<file path="src/rtl/iq_deserializer_pkg.sv">
// Shared definitions for the I/Q deserializer: word sizes, sync pairs, tracker states.
package iq_deserializer_pkg;

  localparam int unsigned I_LEN_DEF = 14;
  localparam int unsigned Q_LEN_DEF = 14;

  typedef struct packed {
    logic rise;
    logic fall;
  } iq_pair_t;

  localparam iq_pair_t ISYNC = '{rise: 1'b1, fall: 1'b0};
  localparam iq_pair_t QSYNC = '{rise: 1'b0, fall: 1'b1};

  typedef enum logic [1:0] {
    ST_HUNT   = 2'd0,
    ST_VERIFY = 2'd1,
    ST_LOCKED = 2'd2
  } sync_state_t;

  // Clocks per frame: one pair per clock plus the two sync slots.
  function automatic int unsigned frame_len(input int unsigned i_len, input int unsigned q_len);
    return (i_len + q_len) / 2 + 2;
  endfunction

endpackage

</file>
<file path="src/rtl/iq_deserializer_if.sv">
// DDR pair input and reassembled sample output of the I/Q deserializer.
interface iq_deserializer_if #(
  parameter int unsigned I_LEN = 14,
  parameter int unsigned Q_LEN = 14
);
  logic             din_rise;
  logic             din_fall;
  logic [I_LEN-1:0] i_out;
  logic [Q_LEN-1:0] q_out;
  logic             sample_valid;
  logic             locked;
  logic [15:0]      sync_err_cnt;

  modport master (
    output din_rise, din_fall,
    input  i_out, q_out, sample_valid, locked, sync_err_cnt
  );

  modport slave (
    input  din_rise, din_fall,
    output i_out, q_out, sample_valid, locked, sync_err_cnt
  );
endinterface

</file>
<file path="src/rtl/iq_sync_tracker.sv">
// Frame sync tracker: slot counter, HUNT/VERIFY/LOCKED FSM, lock and miss counters.
module iq_sync_tracker
  import iq_deserializer_pkg::*;
#(
  parameter int unsigned I_LEN    = I_LEN_DEF,
  parameter int unsigned Q_LEN    = Q_LEN_DEF,
  parameter int unsigned LOCK_CNT = 4,
  parameter int unsigned MISS_MAX = 2,
  localparam int unsigned SLOT_W  = $clog2(frame_len(I_LEN, Q_LEN))
) (
  input  logic              clk,
  input  logic              rst_n,
  input  iq_pair_t          i_pair,
  output logic [SLOT_W-1:0] o_slot,
  output logic              o_locked,
  output logic [15:0]       o_sync_err_cnt,
  output logic              o_frame_ok_c
);
  localparam int unsigned F      = frame_len(I_LEN, Q_LEN);
  localparam int unsigned QS     = I_LEN / 2 + 1;
  localparam int unsigned GOOD_W = $clog2(LOCK_CNT + 1);
  localparam int unsigned MISS_W = $clog2(MISS_MAX + 1);
  localparam int unsigned ERR_W  = 16;

  sync_state_t       r_state, w_state_nxt;
  logic [SLOT_W-1:0] r_slot, w_slot_nxt;
  logic [GOOD_W-1:0] r_good, w_good_nxt, w_good_inc;
  logic [MISS_W-1:0] r_miss, w_miss_nxt, w_miss_inc;
  logic [ERR_W-1:0]  r_err, w_err_nxt;
  logic              r_isync_ok, w_isync_ok_nxt;
  logic              r_qsync_ok, w_qsync_ok_nxt;
  logic              r_locked;
  logic              w_chk_i, w_chk_q, w_match;

  assign w_chk_i    = (r_slot == '0);
  assign w_chk_q    = (r_slot == SLOT_W'(QS));
  assign w_match    = w_chk_i ? (i_pair == ISYNC) : (i_pair == QSYNC);
  assign w_good_inc = r_good + GOOD_W'(1);
  assign w_miss_inc = r_miss + MISS_W'(1);

  // State and counter registers.
  always_ff @(posedge clk) begin
    if (!rst_n) begin
      r_state    <= ST_HUNT;
      r_slot     <= '0;
      r_good     <= '0;
      r_miss     <= '0;
      r_err      <= '0;
      r_isync_ok <= 1'b0;
      r_qsync_ok <= 1'b0;
      r_locked   <= 1'b0;
    end else begin
      r_state    <= w_state_nxt;
      r_slot     <= w_slot_nxt;
      r_good     <= w_good_nxt;
      r_miss     <= w_miss_nxt;
      r_err      <= w_err_nxt;
      r_isync_ok <= w_isync_ok_nxt;
      r_qsync_ok <= w_qsync_ok_nxt;
      r_locked   <= (w_state_nxt == ST_LOCKED);
    end
  end

  // Next state; the slot counter is parked at 0 while hunting.
  always_comb begin
    w_state_nxt    = r_state;
    w_slot_nxt     = (r_slot == SLOT_W'(F - 1)) ? '0 : r_slot + SLOT_W'(1);
    w_good_nxt     = r_good;
    w_miss_nxt     = r_miss;
    w_err_nxt      = r_err;
    w_isync_ok_nxt = r_isync_ok;
    w_qsync_ok_nxt = r_qsync_ok;
    unique case (r_state)
      ST_HUNT: begin
        w_slot_nxt = '0;
        if (i_pair == ISYNC) begin
          w_state_nxt    = ST_VERIFY;
          w_slot_nxt     = SLOT_W'(1);
          w_good_nxt     = GOOD_W'(1);
          w_isync_ok_nxt = 1'b1;
          w_qsync_ok_nxt = 1'b0;
        end
      end
      ST_VERIFY: begin
        if (w_chk_i || w_chk_q) begin
          if (w_chk_i) w_isync_ok_nxt = w_match;
          else         w_qsync_ok_nxt = w_match;
          if (w_match) begin
            w_good_nxt = w_good_inc;
            if (w_good_inc == GOOD_W'(LOCK_CNT)) begin
              w_state_nxt = ST_LOCKED;
              w_miss_nxt  = '0;
            end
          end else begin
            w_state_nxt = ST_HUNT;
            w_slot_nxt  = '0;
            w_good_nxt  = '0;
          end
        end
      end
      ST_LOCKED: begin
        if (w_chk_i || w_chk_q) begin
          if (w_chk_i) w_isync_ok_nxt = w_match;
          else         w_qsync_ok_nxt = w_match;
          if (w_match) begin
            w_miss_nxt = '0;
          end else begin
            w_miss_nxt = w_miss_inc;
            if (r_err != '1) w_err_nxt = r_err + ERR_W'(1);
            if (w_miss_inc == MISS_W'(MISS_MAX)) begin
              w_state_nxt = ST_HUNT;
              w_slot_nxt  = '0;
              w_good_nxt  = '0;
            end
          end
        end
      end
      default: begin
        w_state_nxt = ST_HUNT;
        w_slot_nxt  = '0;
      end
    endcase
  end

  // Outputs; a frame is released on its last slot only if both syncs matched.
  always_comb begin
    o_frame_ok_c = (r_state == ST_LOCKED) && (r_slot == SLOT_W'(F - 1))
                   && r_isync_ok && r_qsync_ok;
  end

  assign o_slot         = r_slot;
  assign o_locked       = r_locked;
  assign o_sync_err_cnt = r_err;

endmodule

</file>
<file path="src/rtl/iq_deserializer.sv">
// DDR I/Q deserializer: input inversion, I/Q shift registers and sample output registers.
module iq_deserializer
  import iq_deserializer_pkg::*;
#(
  parameter int unsigned I_LEN    = I_LEN_DEF,
  parameter int unsigned Q_LEN    = Q_LEN_DEF,
  parameter int unsigned LOCK_CNT = 4,
  parameter int unsigned MISS_MAX = 2,
  parameter bit          INVERT   = 1'b0
) (
  input logic               clk,
  input logic               rst_n,
  iq_deserializer_if.slave  bus
);
  localparam int unsigned F      = frame_len(I_LEN, Q_LEN);
  localparam int unsigned SLOT_W = $clog2(F);
  localparam int unsigned QS     = I_LEN / 2 + 1;

  iq_pair_t          w_pair;
  logic [SLOT_W-1:0] w_slot;
  logic              w_locked;
  logic              w_frame_ok;
  logic [15:0]       w_err;
  logic              w_i_shift, w_q_shift;
  logic [I_LEN-1:0]  r_i_sr, r_i_out;
  logic [Q_LEN-1:0]  r_q_sr, r_q_out, w_q_word;
  logic              r_valid;

  assign w_pair    = {bus.din_rise ^ INVERT, bus.din_fall ^ INVERT};
  assign w_i_shift = (w_slot != '0) && (w_slot <= SLOT_W'(I_LEN / 2));
  assign w_q_shift = (w_slot > SLOT_W'(QS));
  // The last Q pair is merged straight into the output word for 1-clk latency.
  assign w_q_word  = {r_q_sr[Q_LEN-3:0], w_pair};

  iq_sync_tracker #(
    .I_LEN    (I_LEN),
    .Q_LEN    (Q_LEN),
    .LOCK_CNT (LOCK_CNT),
    .MISS_MAX (MISS_MAX)
  ) u_tracker (
    .clk            (clk),
    .rst_n          (rst_n),
    .i_pair         (w_pair),
    .o_slot         (w_slot),
    .o_locked       (w_locked),
    .o_sync_err_cnt (w_err),
    .o_frame_ok_c   (w_frame_ok)
  );

  // Shift registers and output sample registers.
  always_ff @(posedge clk) begin
    if (!rst_n) begin
      r_i_sr  <= '0;
      r_q_sr  <= '0;
      r_i_out <= '0;
      r_q_out <= '0;
      r_valid <= 1'b0;
    end else begin
      if (w_i_shift) r_i_sr <= {r_i_sr[I_LEN-3:0], w_pair};
      if (w_q_shift) r_q_sr <= w_q_word;
      r_valid <= w_frame_ok;
      if (w_frame_ok) begin
        r_i_out <= r_i_sr;
        r_q_out <= w_q_word;
      end
    end
  end

  assign bus.i_out        = r_i_out;
  assign bus.q_out        = r_q_out;
  assign bus.sample_valid = r_valid;
  assign bus.locked       = w_locked;
  assign bus.sync_err_cnt = w_err;

endmodule

</file>
<file path="src/flat_wrapper.sv">
// flat-port wrapper written by rule: the top's interface ports become plain ports
module iq_deserializer_flat import iq_deserializer_pkg::*;
#(
  parameter int unsigned I_LEN    = I_LEN_DEF,
  parameter int unsigned Q_LEN    = Q_LEN_DEF,
  parameter int unsigned LOCK_CNT = 4,
  parameter int unsigned MISS_MAX = 2,
  parameter bit          INVERT   = 1'b0
)
  (clk, rst_n, bus_din_rise, bus_din_fall, bus_i_out, bus_q_out, bus_sample_valid, bus_locked, bus_sync_err_cnt);
  iq_deserializer_if #(.I_LEN(I_LEN), .Q_LEN(Q_LEN)) bus_i ();
  input logic clk;
  input logic rst_n;
  input wire logic [$bits(bus_i.din_rise)-1:0] bus_din_rise;
  input wire logic [$bits(bus_i.din_fall)-1:0] bus_din_fall;
  output wire logic [$bits(bus_i.i_out)-1:0] bus_i_out;
  output wire logic [$bits(bus_i.q_out)-1:0] bus_q_out;
  output wire logic [$bits(bus_i.sample_valid)-1:0] bus_sample_valid;
  output wire logic [$bits(bus_i.locked)-1:0] bus_locked;
  output wire logic [$bits(bus_i.sync_err_cnt)-1:0] bus_sync_err_cnt;
  assign bus_i.din_rise = bus_din_rise;
  assign bus_i.din_fall = bus_din_fall;
  assign bus_i_out = bus_i.i_out;
  assign bus_q_out = bus_i.q_out;
  assign bus_sample_valid = bus_i.sample_valid;
  assign bus_locked = bus_i.locked;
  assign bus_sync_err_cnt = bus_i.sync_err_cnt;
  iq_deserializer #(.I_LEN(I_LEN), .Q_LEN(Q_LEN), .LOCK_CNT(LOCK_CNT), .MISS_MAX(MISS_MAX), .INVERT(INVERT)) u_core (.clk(clk), .rst_n(rst_n), .bus(bus_i));
endmodule
</file>
<file path="config.mk">
export PLATFORM = ihp-sg13g2
export DESIGN_NAME = iq_deserializer_flat
export DESIGN_NICKNAME = d
export VERILOG_FILES = /design/src/rtl/iq_deserializer_pkg.sv /design/src/rtl/iq_deserializer_if.sv /design/src/rtl/iq_sync_tracker.sv /design/src/rtl/iq_deserializer.sv /design/src/flat_wrapper.sv
export SDC_FILE = /design/constraint.sdc
export NUM_CORES = 1
export LEC_CHECK = 0
export ABC_AREA = 1
export BUFFER_PORTS_ARGS = -buffer_cell sg13g2_buf_2
export CORE_MARGIN = 20
export CORE_UTILIZATION = 51
export CTS_BUF_LIST = sg13g2_buf_8
export DETAILED_ROUTE_END_ITERATION = 10
export GPL_ROUTABILITY_DRIVEN = 0
export MAX_ROUTING_LAYER = Metal4
export PLACE_DENSITY = 0.73
export SKIP_LAST_GASP = 1
export SLEW_MARGIN = 20
export SYNTH_ARGS = -nofsm -noshare
export SYNTH_HDL_FRONTEND = slang
export SYNTH_SLANG_ARGS = --single-unit
</file>
<file path="constraint.sdc">
create_clock -name clk -period 3.6 [get_ports clk]
set_input_delay 0.36 -clock clk [delete_from_list [all_inputs] [get_ports clk]]
set_output_delay 0.36 -clock clk [all_outputs]
set_load 0.01 [all_outputs]
</file>
* Word-level counts from Yosys, hierarchy flattened
Cells that the tools add are included.
Storage, ports and cells: flip-flop bits (word level) 85, output and inout port bits 46
Cells by class: add/sub/neg operators 4, order comparisons 2, equality and inequality tests 20, multiplexer cells 38, bitwise logic cells 1, reduce and logical (&&, ||, !) cells 17
Operator list (number):
- two-way mux 2 bit | 12
- two-way mux 4 bit | 6
- two-way mux 3 bit | 6
- adder 16 x 1 -> 16 bit (second input constant) | 1
- != test 16 bit (second input constant) | 1
- != test 2 bit (second input constant) | 8
- case mux 4 bit (3 select lines) | 1
- AND reduction 4 bit | 3
- case mux 3 bit (3 select lines) | 1
- equality test 2 bit (second input constant) | 4
- equality test 4 bit (second input constant) | 2
- two-way mux 1 bit | 8
- case mux 2 bit (3 select lines) | 1
- AND reduction 6 bit | 1
- AND reduction 5 bit | 1
- adder 4 x 1 -> 4 bit (second input constant) | 1
- equality test 2 x 1 -> 1 bit (second input constant) | 2
- > comparator 4 bit (second input constant) | 1
- less-or-equal comparator 4 x 3 -> 1 bit (second input constant) | 1
- logical AND 1 bit | 4
- logical NOT 4 bit | 1
- != test 2 x 1 -> 1 bit (second input constant) | 2
- case mux 1 bit (2 select lines) | 2
- case mux 2 bit (2 select lines) | 1
- 10 further kinds | 11

* Longest topological paths before layout
Gate-level depths: netlist (run 1).
depth in word-level cells 7, mapped depth 14, gate-level depth less buffers 14

* Cells and area by module
A second synthesis (run 1) with hierarchy kept.
Unflattened totals: cell total of the unflattened synthesis 485, area, all modules 7468.0 sq um
Modules (own cells, without submodules):
- iq_deserializer | times used 1, cells each 270, area each 4454.4 sq um, seq. area each 2694.4 sq um
- iq_sync_tracker | times used 1, cells each 215, area each 3013.6 sq um, seq. area each 1420.7 sq um

* Least setup slack after synthesis (run 1)
OpenSTA, ideal clock, no wires.
kind register -> register, start point register u_core.u_tracker.r_err[0], in the netlist u_core.u_tracker.o_sync_err_cnt[0], end point register u_core.u_tracker.r_err[9], in the netlist u_core.u_tracker.o_sync_err_cnt[9], library setup time 0.118 ns, arrival 1.513 ns, required time 3.482 ns, slack 1.970 ns, cell stages (with the launch flop) 13, buffers on the path 1, clock period less this slack 1.630 ns, cells stage by stage dfrbpq_1 nand2_2 nor3_2 nand4_1 nor3_2 nand4_1 nor3_2 nand3_1 buf_4 nand2_2 inv_8 nor2_2 nor2_2
On the way: word-level cells in the longest chain between the ends 2
Ends and longest elaborated chain:
- from (decl) | RTL line iq_sync_tracker.sv:29 | logic [ERR_W-1:0] r_err, w_err_nxt;
- from (signal assigned) | RTL line iq_sync_tracker.sv:57 | r_err <= w_err_nxt;
- branches (longest 2 deep; another with adder 16 x 1 -> 16 bit)
Several ways; the timed one is not identified. A chain may end at the register's enable or synchronous reset.

* Final worst setup path (run 1)
start point register u_core.u_tracker.r_err[0], in the netlist u_core.u_tracker.o_sync_err_cnt[0], end point register u_core.u_tracker.r_err[1], in the netlist u_core.u_tracker.o_sync_err_cnt[1]
The elaborated chain is that of the path after synthesis.

==> results of run 1 <==
-- state kept, by name, indices dropped and copies added, names as in the netlist --
signal,flops
u_core.bus.i_out,14
u_core.bus.sample_valid,1
u_core.r_i_sr,14
u_core.u_tracker.r_qsync_ok,1
u_core.u_tracker.r_miss,2
u_core.u_tracker.r_good,3
u_core.u_tracker.o_locked,1
u_core.u_tracker.r_isync_ok,1
u_core.u_tracker.o_sync_err_cnt,16
u_core.u_tracker.o_slot,4
u_core.r_q_sr,12
u_core.bus.q_out,14
u_core.u_tracker.r_state,1
-- worst max-delay path, stage by stage, from the launching register on --
cell	delay (ps)
dfrbpq_1	240
nand2_2	100
nor3_2	140
nand4_1	240
nor3_2	180
nand4_1	270
nor3_2	160
nand3_1	140
buf_1	170
buf_1	170
nand3_1	70
nand2_1	80
nor2_1	80
-- per-layer routing --
metal	wire length, µm	up-vias	GRT usage	part of all wire
Metal4	167	0	0	0.015
Metal5	0	-	-	0
Metal3	4720	37	0.0945	0.41
Metal2	6620	1358	0.167	0.58
Metal1	-	1776	-	-
-- final timing paths --
path | start | endpoint | cells past startpoint | slack (ps)
worst min register to register | u_core.bus.q_out[11] | u_core.bus.q_out[11] | 2 | 280
worst min-delay path | u_core.bus.q_out[11] | u_core.bus.q_out[11] | 2 | 280
worst max register to register | u_core.u_tracker.o_sync_err_cnt[0] | u_core.u_tracker.o_sync_err_cnt[1] | 12 | 1440
worst max-delay path | u_core.u_tracker.o_sync_err_cnt[0] | u_core.u_tracker.o_sync_err_cnt[1] | 12 | 1440
-- cells by family (layout without fill, tap and decap cells) --
| logic type | Yosys count | after routing | share of synthesized area |
|---|---|---|---|
| XOR/XNOR | 11 | 11 | 0.0220 |
| flip-flops | 84 | 84 | 0.566 |
| AND/OR/NAND/NOR | 117 | 117 | 0.142 |
| other | 1 | 84 | 0.000998 |
| AO/OA/AOI/OAI | 138 | 138 | 0.176 |
| buffers and inverters | 105 | 189 | 0.0936 |
-- layout make-up --
cell class,count,share of cell area
sequential,84,0.469
multi-input combinational,266,0.281
timing repair buffer,79,0.0754
tie,84,0.0695
inverter,81,0.0521
clock buffer,17,0.0457
clock inverter,12,0.00744
-- metrics by stage --
stage	util	cells
6_report	0.650	623
5_1_grt	0.650	623
4_1_cts	0.650	623
3_5_place_dp	0.616	594
3_3_place_gp	0.616	594
2_1_floorplan	-	539
-- Yosys cell counts --
cell type | n | share of area
dfrbpq_1 | 84 | 0.57
inv_1 | 78 | 0.058
a21oi_1 | 68 | 0.085
o21ai_1 | 63 | 0.079
nand2_1 | 28 | 0.028
nor2_1 | 28 | 0.028
buf_1 | 19 | 0.019
nand3_1 | 16 | 0.020
nor2_2 | 15 | 0.022
xnor2_1 | 10 | 0.020
nand2_2 | 9 | 0.013
nand2b_1 | 7 | 0.0087
nor3_1 | 4 | 0.0050
a21oi_2 | 3 | 0.0060
a22oi_1 | 3 | 0.0045
nand4_1 | 3 | 0.0045
nor3_2 | 3 | 0.0067
and2_1 | 2 | 0.0025
buf_4 | 2 | 0.0040
buf_8 | 2 | 0.0065
inv_2 | 2 | 0.0020
nor2b_1 | 2 | 0.0025
a21o_1 | 1 | 0.0017
buf_2 | 1 | 0.0012
inv_8 | 1 | 0.0025
tiehi | 1 | 0.0010
xor2_1 | 1 | 0.0020
-- power by group --
group          total (W)  switching, W  internal, W
registers        0.00129    0.00000722      0.00128
clock network   0.000596      0.000242     0.000354
logic          0.0000621     0.0000453    0.0000168
total            0.00195      0.000295      0.00165
==> impl_summary.md, run 1 <==
Timing
Across all hold checks on the routed design, the worst slack comes to 284 ps. Setup repair after global routing left no endpoint under its margin. After layout, the minimum clock period comes to 2160 ps. The pin slew with the least headroom to its limit is 430 ps. The number of max-fanout violations in the final report came to 1. The setup-violating endpoint count in the final report is 0.

The count of final max-slew check failures is 0. The maximum clock rate is 0.462 GHz. The number of hold violations in the final report came to 0.

The ratio of final minimum period to clock period is 0.601. The relative max-transition margin is 0.829. The final worst clock skew is 3.64 ps. The smallest setup slack after layout is 1440 ps. Adding up every negative setup slack in the final design gives 0 ps.

GRT
Global routing finished with a remaining overflow of 0. Entering global routing, the biggest net connects 17 pins. The number of global-route vias before repair is 3261. The first global-routing pass estimated 18.8 mm of wire. The initial antenna violation count is 0.

The aggregate global-route resource usage is 0.0879.

Power
For this design the static power due to leakage is 330 nW. The design draws 0.00195 W. In this run the power density over the cells is 222 nW/µm².

The worst-case IR drop observed on VDD is 3.32 mV.

CTS
CTS built an H-tree with a depth of 4. The number of buffers inserted by hold repair at cts is 0. Once the clock tree was built, the resizer swapped 0 gates to a different size. The CTS root buffer is buf_8. The TritonCTS sink count is 84. The insertion delay to the later sink of the worst-skew pair is 230 ps.

The post-CTS setup buffer count is 0. The clock transition at the registers of the reported paths is 30 ps. The clock tree from TritonCTS is built. The number of buffers inserted during clock tree synthesis is 17. The maximum clock path buffer count is 2.

Die
The die covers 25400 µm². The area of the placeable core is 13500 µm². The initial core utilization is 0.539. The inserted tap cell count is 0. The number of standard-cell rows in the floorplan is 30. The die outline width is 159 µm. The y dimension of the die is 159 µm.

The number of top-level design ports is 50.

Hold path
The tightest min-delay check is of the reg -> reg type.

Status
The run finished, with violations left. The final reports fail on fanout limit.

Synthesis
For this run, the register share of the synthesized area comes to 0.566. Counting flops and latches in the post-synthesis netlist gives 84. For this run, the number of Yosys warnings is 1.

The total standard cell area after synthesis is 7270 µm². The number of distinct library cells after synthesis is 27. The mean instance size in the synthesized netlist is 15.9 µm².

The number of instances in the synthesized netlist is 456.

Critical path
The peak fanout along the critical path is 8. STA puts the critical path data arrival time at 2260 ps. The endpoint kind of the worst setup timing path is a flip-flop. The type of the worst setup path is reg -> reg.

STA puts the critical path data required time at 3700 ps. The element type at the critical path start is a flip-flop.

Final layout
The multi-input combinational cells in the finished layout cover a total of 2470 µm². In the final layout, the share of cells above drive strength 1 is 0.159. The library cells used most frequently in the layout, excluding fill and tap cells, are 90 x inv_1, 84 x dfrbpq_1, 84 x tiehi, 68 x a21oi_1, 63 x o21ai_1.

Fill cells in the final layout number 715. The library cell used most frequently in the layout, excluding fill and tap cells, is inv_1. The number of nets in the finished design is 617. The area added between synthesis and finish is 20.7%. The final cell area excluding filler cells is 8780 µm². In the final layout, flip-flops and latches occupy 4120 µm². The total inserted antenna cells is 0.

Drt
The detailed-route vias per instance is 5.09. The number of iterations in the first detailed-routing pass is 4. For this block, the initial DRC count from the detailed router was 180.

Dividing the detail-routed wire length by the instance count gives 18.5 µm. The routed layout has 3171 vias. The remaining number of nets flagged by the antenna check after routing is 0. The number of remaining DRC errors is 0.

The routed design has 11.5 mm of wire.

Place
The estimated wirelength of the detail-placed design is 8.81 mm. The cell area after placement is 8310 µm². Input and output buffers added on the ports amount to 49. The placement-stage worst setup slack is 1510 ps.

Run
The max-cap check violation count is 0.
No activity file was read; power rests on OpenSTA's default activity.
==> run 2: changes to the inputs <==
- ABC_AREA: 1 -> 0
- PLACE_DENSITY: 0.73 -> 0.76
- clock period: 3.6 -> 1.9 ns (I/O delays scaled with it)
==> run 2 against run 1 <==
The flow still finishes with violations (fanout limit); clock skew grew 0.76 ps; die area rose by 1.2%; total power grew 87%; largest cell class unchanged; largest power group unchanged.
==> impl_summary.md, run 2 <==
Synthesis
The number of distinct library cells after synthesis is 33 (+22%). The commonest cells after synthesis are 84 x dfrbpq_1, 73 x a21oi_1, 67 x nand2_1. The largest total area in the synthesized netlist belongs to dfrbpq_1. The number of instances in the synthesized netlist is 444 (-2.6%). The total standard cell area after synthesis is 7390 µm² (+1.6%).

The most used flip-flop cell after synthesis is dfrbpq_1. After synthesis, the cell types taking the most area are dfrbpq_1 56%, a21oi_1 9.0%, o21ai_1 7.4%. The flip-flop and latch count after synthesis is 84 (unchanged). The share of the yosys chip area belonging to registers was 0.557 (-0.00917). The count of warnings emitted by yosys came to 1 (unchanged). The share of Yosys cell area claimed by the top area cell type was 0.557 (-0.00917).

The most frequent cell after synthesis is dfrbpq_1. The mean instance size in the synthesized netlist came to 16.6 µm² (+4.4%).

Die
The die outline width is 160 µm (+0.61%). The number of standard-cell rows in the floorplan is 31 (+3.3%). The area of the placeable core is 14100 µm² (+4.2%). The die outline area is 25700 µm² (+1.2%). The number of top-level design ports is 50 (unchanged). The y dimension of the die is 160 µm (+0.61%).

The initial core utilization is 0.526 (-0.0130). The inserted tap cell count came to 0 (unchanged).

Timing
The ratio of final minimum period to clock period is 0.791 (+0.190). The final sum of negative setup slack is 0 ps (unchanged). The number of hold violations in the final report is 0 (unchanged). The maximum clock rate came to 0.665 GHz (+44%).

The post-route minimum period is 1500 ps (-660 ps). The setup-violating endpoint count in the final report is 0 (unchanged). The number of max-fanout violations in the final report came to 1 (unchanged). The final worst clock skew is 4.40 ps (+0.763 ps).

The count of final max-slew check failures is 0 (unchanged). The pin slew with the least headroom to its limit was 297 ps (-133 ps). The relative max-transition margin is 0.882 (+0.0531). Setup repair after global routing left no endpoint under its margin. The post-route worst hold slack is 204 ps (-80.6 ps).

Final layout
In the layout the commonest cells are 84 x dfrbpq_1, 84 x tiehi, 73 x a21oi_1, 67 x nand2_1, 60 x o21ai_1. The area added between synthesis and finish is 21.1%. The number of fillers in the final layout is 756 (+5.7%).

The share of post-route cells with drive strength above 1 is 0.120 (-0.0390). The total inserted antenna cells is 0 (unchanged). The number of nets in the finished design came to 611 (-0.97%).

The final core utilization is 0.636 (-0.0140). The flip-flop count of the largest register after layout is 16 (unchanged).

CTS
The clock tree from TritonCTS is built. The number of buffers inserted by hold repair at cts is 0 (unchanged). The TritonCTS sink count is 84 (unchanged).

The post-CTS setup buffer count is 0 (unchanged). The insertion delay to the later sink of the worst-skew pair is 220 ps (about the same). The count of cells resized by post-cts repair is 0 (unchanged). The clock transition at the registers of the reported paths came to 30 ps (about the same). The maximum level of the CTS H-tree came to 4 (unchanged). The maximum clock path buffer count was 2 (unchanged). CTS placed an instance of buf_8 at the clock tree root. The number of buffers inserted during clock tree synthesis is 17 (unchanged).

Critical path
The critical path is of the reg -> reg type. The number of logic stages on the critical path including buffering is 7 (-5). The peak fanout along the critical path is 8 (unchanged). The required time of the critical path is 2000 ps (-1700 ps). The data arrival time of the critical path was 1600 ps (-660 ps). The number of cells on the worst reg-to-reg path came to 7 (-5). The element type at the critical path start is a flip-flop. The number of buffers and inverters on the critical path is 2 (unchanged). The most frequent cell on the critical path is buf_1. Walking the worst path, the cells encountered are nor2b_2 > buf_1 > and2_1 > nand4_1 > buf_1 > or3_1 > a21oi_1. The cell family contributing the most delay on the critical path is simple AND/OR/NAND/NOR gates. The highest cell delay on the worst timing path was 240 ps (-30 ps). For this design, the slowest cell found on the critical path is dfrbpq_1. The endpoint kind of the worst setup timing path is a flip-flop.

GRT
The initial antenna violation count came to 0 (unchanged). The global-route wire length before repair came to 21.3 mm (+13%). The aggregate global-route resource usage is 0.0966 (+0.00872). The number of global-route vias before repair is 3543 (+8.6%). The remaining global-route overflow is 0 (unchanged).

The largest net degree at the start of global routing is 17 (unchanged).

Drt
The remaining number of nets flagged by the antenna check after routing is 0 (unchanged). The number of iterations in the first detailed-routing pass came to 4 (unchanged). The overall via count from detail_route came to 3496 (+10%). The number of violations reported at the end of detailed-routing iteration 0 came to 193 (+7.2%). The detailed-route vias per instance is 5.67 (+11%). The number of remaining DRC errors is 0 (unchanged).

The mean routed wirelength per cell was 20.8 µm (+13%). The sum of routed wire length over all layers came to 12.9 mm (+12%).

Power
The standby leakage power is 352 nW (+6.7%). The maximum resistive drop on vdd is 10.3 mV (+210%). The power density over the cells is 407 nW/µm² (+83%).

Hold path
The depth of the worst hold-timing path was 3 (+1). The worst min-delay path category is in -> reg.

Run
The max-cap check violation count came to 0 (unchanged).

Status
The checks that failed: fanout limit. The run finished, with violations left.

Place
The number of port buffers is 49 (unchanged). The estimated wirelength of the detail-placed design is 9.64 mm (+9.4%).
## run 2: final cells by class
cell class / instances / area, µm² / share of cell area
clock inverter: 12 / 65.3 / 0.00730
multi-input combinational: 321 / 2960 / 0.331
clock buffer: 17 / 401 / 0.0448
inverter: 7 / 38.1 / 0.00426
timing repair buffer: 92 / 760 / 0.0850
sequential: 84 / 4120 / 0.460
tie: 84 / 610 / 0.0681
## run 2: layer usage
metal,global-route usage,wire length (µm),vias to the layer above,part of all wire
Metal3,0.103,5150,72,0.40
Metal2,0.184,7280,1552,0.57
Metal4,0.00194,435,0,0.034
Metal1,-,-,1872,-
Metal5,-,0,-,0
## run 2: path summary, 6_finish.rpt
| kind | endpoint | startpoint | slack, ps |
|---|---|---|---|
| max | u_core.u_tracker.o_sync_err_cnt[8] | u_core.u_tracker.o_locked | 400 |
| min | u_core.r_i_sr[0] | bus_din_fall | 200 |
| max reg2reg | u_core.u_tracker.o_sync_err_cnt[8] | u_core.u_tracker.o_locked | 400 |
| min reg2reg | u_core.u_tracker.o_sync_err_cnt[14] | u_core.u_tracker.o_sync_err_cnt[14] | 290 |
## run 2: kinds of logic (layout without fill, tap and decap cells)
kind of cell,Yosys count,count (layout),share of synthesized area
xor gates and xnor gates,4,4,0.00786
and+or+nand+nor,174,174,0.210
other,1,84,0.000982
DFF,84,84,0.557
AOI/OAI and AO/OA,140,140,0.175
muxes,3,3,0.00737
buffers and inverters,38,128,0.0420
## run 2: through the flow
stage	power, W	cell area (µm²)	cells	setup WS, ps
floorplan	0.00250	7990	527	686
global placement	0.00252	8480	588	509
detailed placement	0.00252	8480	588	429
CTS	0.00366	8950	617	410
global route	0.00374	8950	617	258
finish	0.00364	8950	617	396
## run 2: report_power, final
part	total (W)	switching (W)	internal [W]
registers	0.00241	0.00000471	0.00240
logic	0.0000961	0.0000721	0.0000239
clock network	0.00114	0.000467	0.000670
total	0.00364	0.000544	0.00310
## run 2: worst register-to-register path, stage by stage (launching register included)
cell      delay [ps]
dfrbpq_1         240
nor2b_2          140
buf_1            160
and2_1           210
nand4_1          220
buf_1            180
or3_1            150
a21oi_1           70
==> run 3: changes to the inputs <==
- PLACE_DENSITY: 0.76 -> 0.73
- clock period: 1.9 -> 1.4 ns (I/O delays scaled with it)
==> run 3 against run 2 <==
The run still ends with fanout limit unresolved; final cell count is 2.3% higher; clock skew is 0.59 ps lower; register-to-register slack worse by 290 ps; utilization is 1.2 points higher; hold slack worse by 63 ps; die area stayed put; largest cell class unchanged.
==> impl_summary.md, run 3 (synthesis results as in run 2) <==
Power
The power density over the cells is 544 nW/µm² (+34%). The standby leakage power is 347 nW (-1.3%). The maximum resistive drop on vdd is 10.2 mV (-0.77%).

Final layout
The area added between synthesis and finish is 23.3%. The share of post-route cells with drive strength above 1 came to 0.133 (+0.0132). The total inserted antenna cells is 0 (unchanged). The flip-flop count of the largest register after layout was 16 (unchanged). The final core utilization came to 0.648 (+0.0120). The number of nets in the finished design is 625 (+2.3%).

The top cell types in the final layout, fill and taps aside, are 84 x dfrbpq_1, 84 x tiehi, 73 x a21oi_1, 67 x nand2_1, 60 x o21ai_1. The final cell count without fillers is 631 (+2.3%). The final cell area excluding filler cells is 9120 µm² (+1.9%).

Timing
The number of max-fanout violations in the final report was 1 (unchanged). The final worst clock skew was 3.81 ps (-0.589 ps). The ratio of final minimum period to clock period is 0.928 (+0.136). The smallest setup slack after layout is 101 ps (-295 ps). Setup repair after global routing could not meet its margin everywhere. The relative max-transition margin came to 0.884 (+0.00256). The setup-violating endpoint count in the final report was 0 (unchanged). The number of hold violations in the final report was 0 (unchanged). The post-route minimum period is 1300 ps (-205 ps).

The maximum clock rate is 0.770 GHz (+16%). The pin slew with the least headroom to its limit was 290 ps (-6.42 ps). The count of final max-slew check failures is 0 (unchanged).

The final sum of negative setup slack is 0 ps (unchanged).

Die
The die outline area was 25700 µm² (unchanged). The initial core utilization is 0.526 (unchanged). The area of the placeable core is 14100 µm² (unchanged). The die outline width was 160 µm (unchanged). The inserted tap cell count is 0 (unchanged).

The number of standard-cell rows in the floorplan is 31 (unchanged). The y dimension of the die is 160 µm (unchanged). The number of top-level design ports is 50 (unchanged).

CTS
The CTS root buffer is buf_8. The number of buffers inserted by hold repair at cts came to 0 (unchanged). The insertion delay to the later sink of the worst-skew pair was 230 ps (about the same). The clock transition at the registers of the reported paths is 30 ps (about the same). The maximum level of the CTS H-tree came to 4 (unchanged). The TritonCTS sink count is 84 (unchanged). The number of buffers inserted during clock tree synthesis is 17 (unchanged). The clock tree from TritonCTS is built.

The maximum clock path buffer count is 2 (unchanged).

Critical path
The data arrival time of the critical path is 1390 ps (-210 ps). The peak fanout along the critical path is 7 (-1). The critical path in this run is classified as reg -> reg. The number of cells on the worst reg-to-reg path is 6 (-1). The required time of the critical path was 1490 ps (-510 ps). The endpoint kind of the worst setup timing path is a flip-flop.

The element type at the critical path start is a flip-flop.

GRT
The remaining global-route overflow is 0 (unchanged). The initial antenna violation count is 0 (unchanged). The aggregate global-route resource usage is 0.0993 (+0.00272). The largest net degree at the start of global routing is 17 (unchanged). The global-route wire length before repair is 22.0 mm (+3.1%). The number of global-route vias before repair came to 3682 (+3.9%).

Drt
The number of iterations in the first detailed-routing pass is 4 (unchanged). The sum of routed wire length over all layers came to 13.1 mm (+1.8%). The detailed-route vias per instance was 5.56 (-1.9%). The remaining number of nets flagged by the antenna check after routing is 0 (unchanged).

The number of remaining DRC errors came to 0 (unchanged). The number of violations reported at the end of detailed-routing iteration 0 is 188 (-2.6%). The overall via count from detail_route was 3507 (+0.31%).

The mean routed wirelength per cell is 20.7 µm (-0.43%).

Status
The run finished, with violations left. The checks that failed: fanout limit.

Run
The max-cap check violation count is 0 (unchanged).

Place
The placement-stage worst setup slack came to -6.19 ps (-436 ps). The number of port buffers was 49 (unchanged). The cell area after placement was 8590 µm² (+1.3%).

The estimated wirelength of the detail-placed design came to 9.92 mm (+2.9%). The number of placed instances with taps included is 597 (+1.5%).

Hold path
The path class of the tightest hold or removal check is in -> reg. The depth of the worst hold-timing path is 3 (unchanged).
## run 3: changes by cell type in the layout (fill, tap and decap cells not counted), sizes merged
cell | before | now
buf | 109 | 123
## run 3: where the power goes
group | switching, W | internal [W]
sequential | 0.00000650 | 0.00326
clock | 0.000643 | 0.000910
combinational | 0.0000997 | 0.0000355
total | 0.000750 | 0.00420
## run 3: per-layer routing
metal   up-vias  wire [µm]  GRT usage
Metal5        -          0          -
Metal4        0         90          0
Metal2     1572       7410      0.187
Metal1     1907          -          -
Metal3       28       5590      0.108
## run 3: layout make-up
class	count	area, µm²
tie	84	610
clock buffer	17	401
fill	731	4950
multi-input combinational	321	2960
sequential	84	4120
clock inverter	12	65.3
timing repair buffer	106	927
inverter	7	38.1
## run 3: worst max-delay path, cell delays in order, from the launching register on
cell	delay [ps]
dfrbpq_1	230
and4_2	220
nand4_1	250
nor4_2	160
buf_2	140
a21oi_1	80
nor3_1	90
## run 3: stage by stage
step	power, W	hold WS, ps
final	0.00495	141
after global routing	0.00510	142
after CTS	0.00498	128
after detailed placement	0.00343	289
after global placement	0.00342	286
after floorplan	0.00339	246
## run 3: timing repair
item                       CTS  global route
resized for setup            0             2
setup endpoints to repair    8            25
pin swaps                    1             3
setup buffers                2             3
## run 3: worst paths after layout
path                                         end                          startpoint  slack [ps]
max          u_core.u_tracker.o_sync_err_cnt[14]  u_core.u_tracker.o_sync_err_cnt[0]         100
min                             u_core.r_i_sr[1]                        bus_din_rise         140
max reg2reg  u_core.u_tracker.o_sync_err_cnt[14]  u_core.u_tracker.o_sync_err_cnt[0]         100
min reg2reg                 u_core.bus.q_out[12]                   u_core.r_q_sr[10]         290
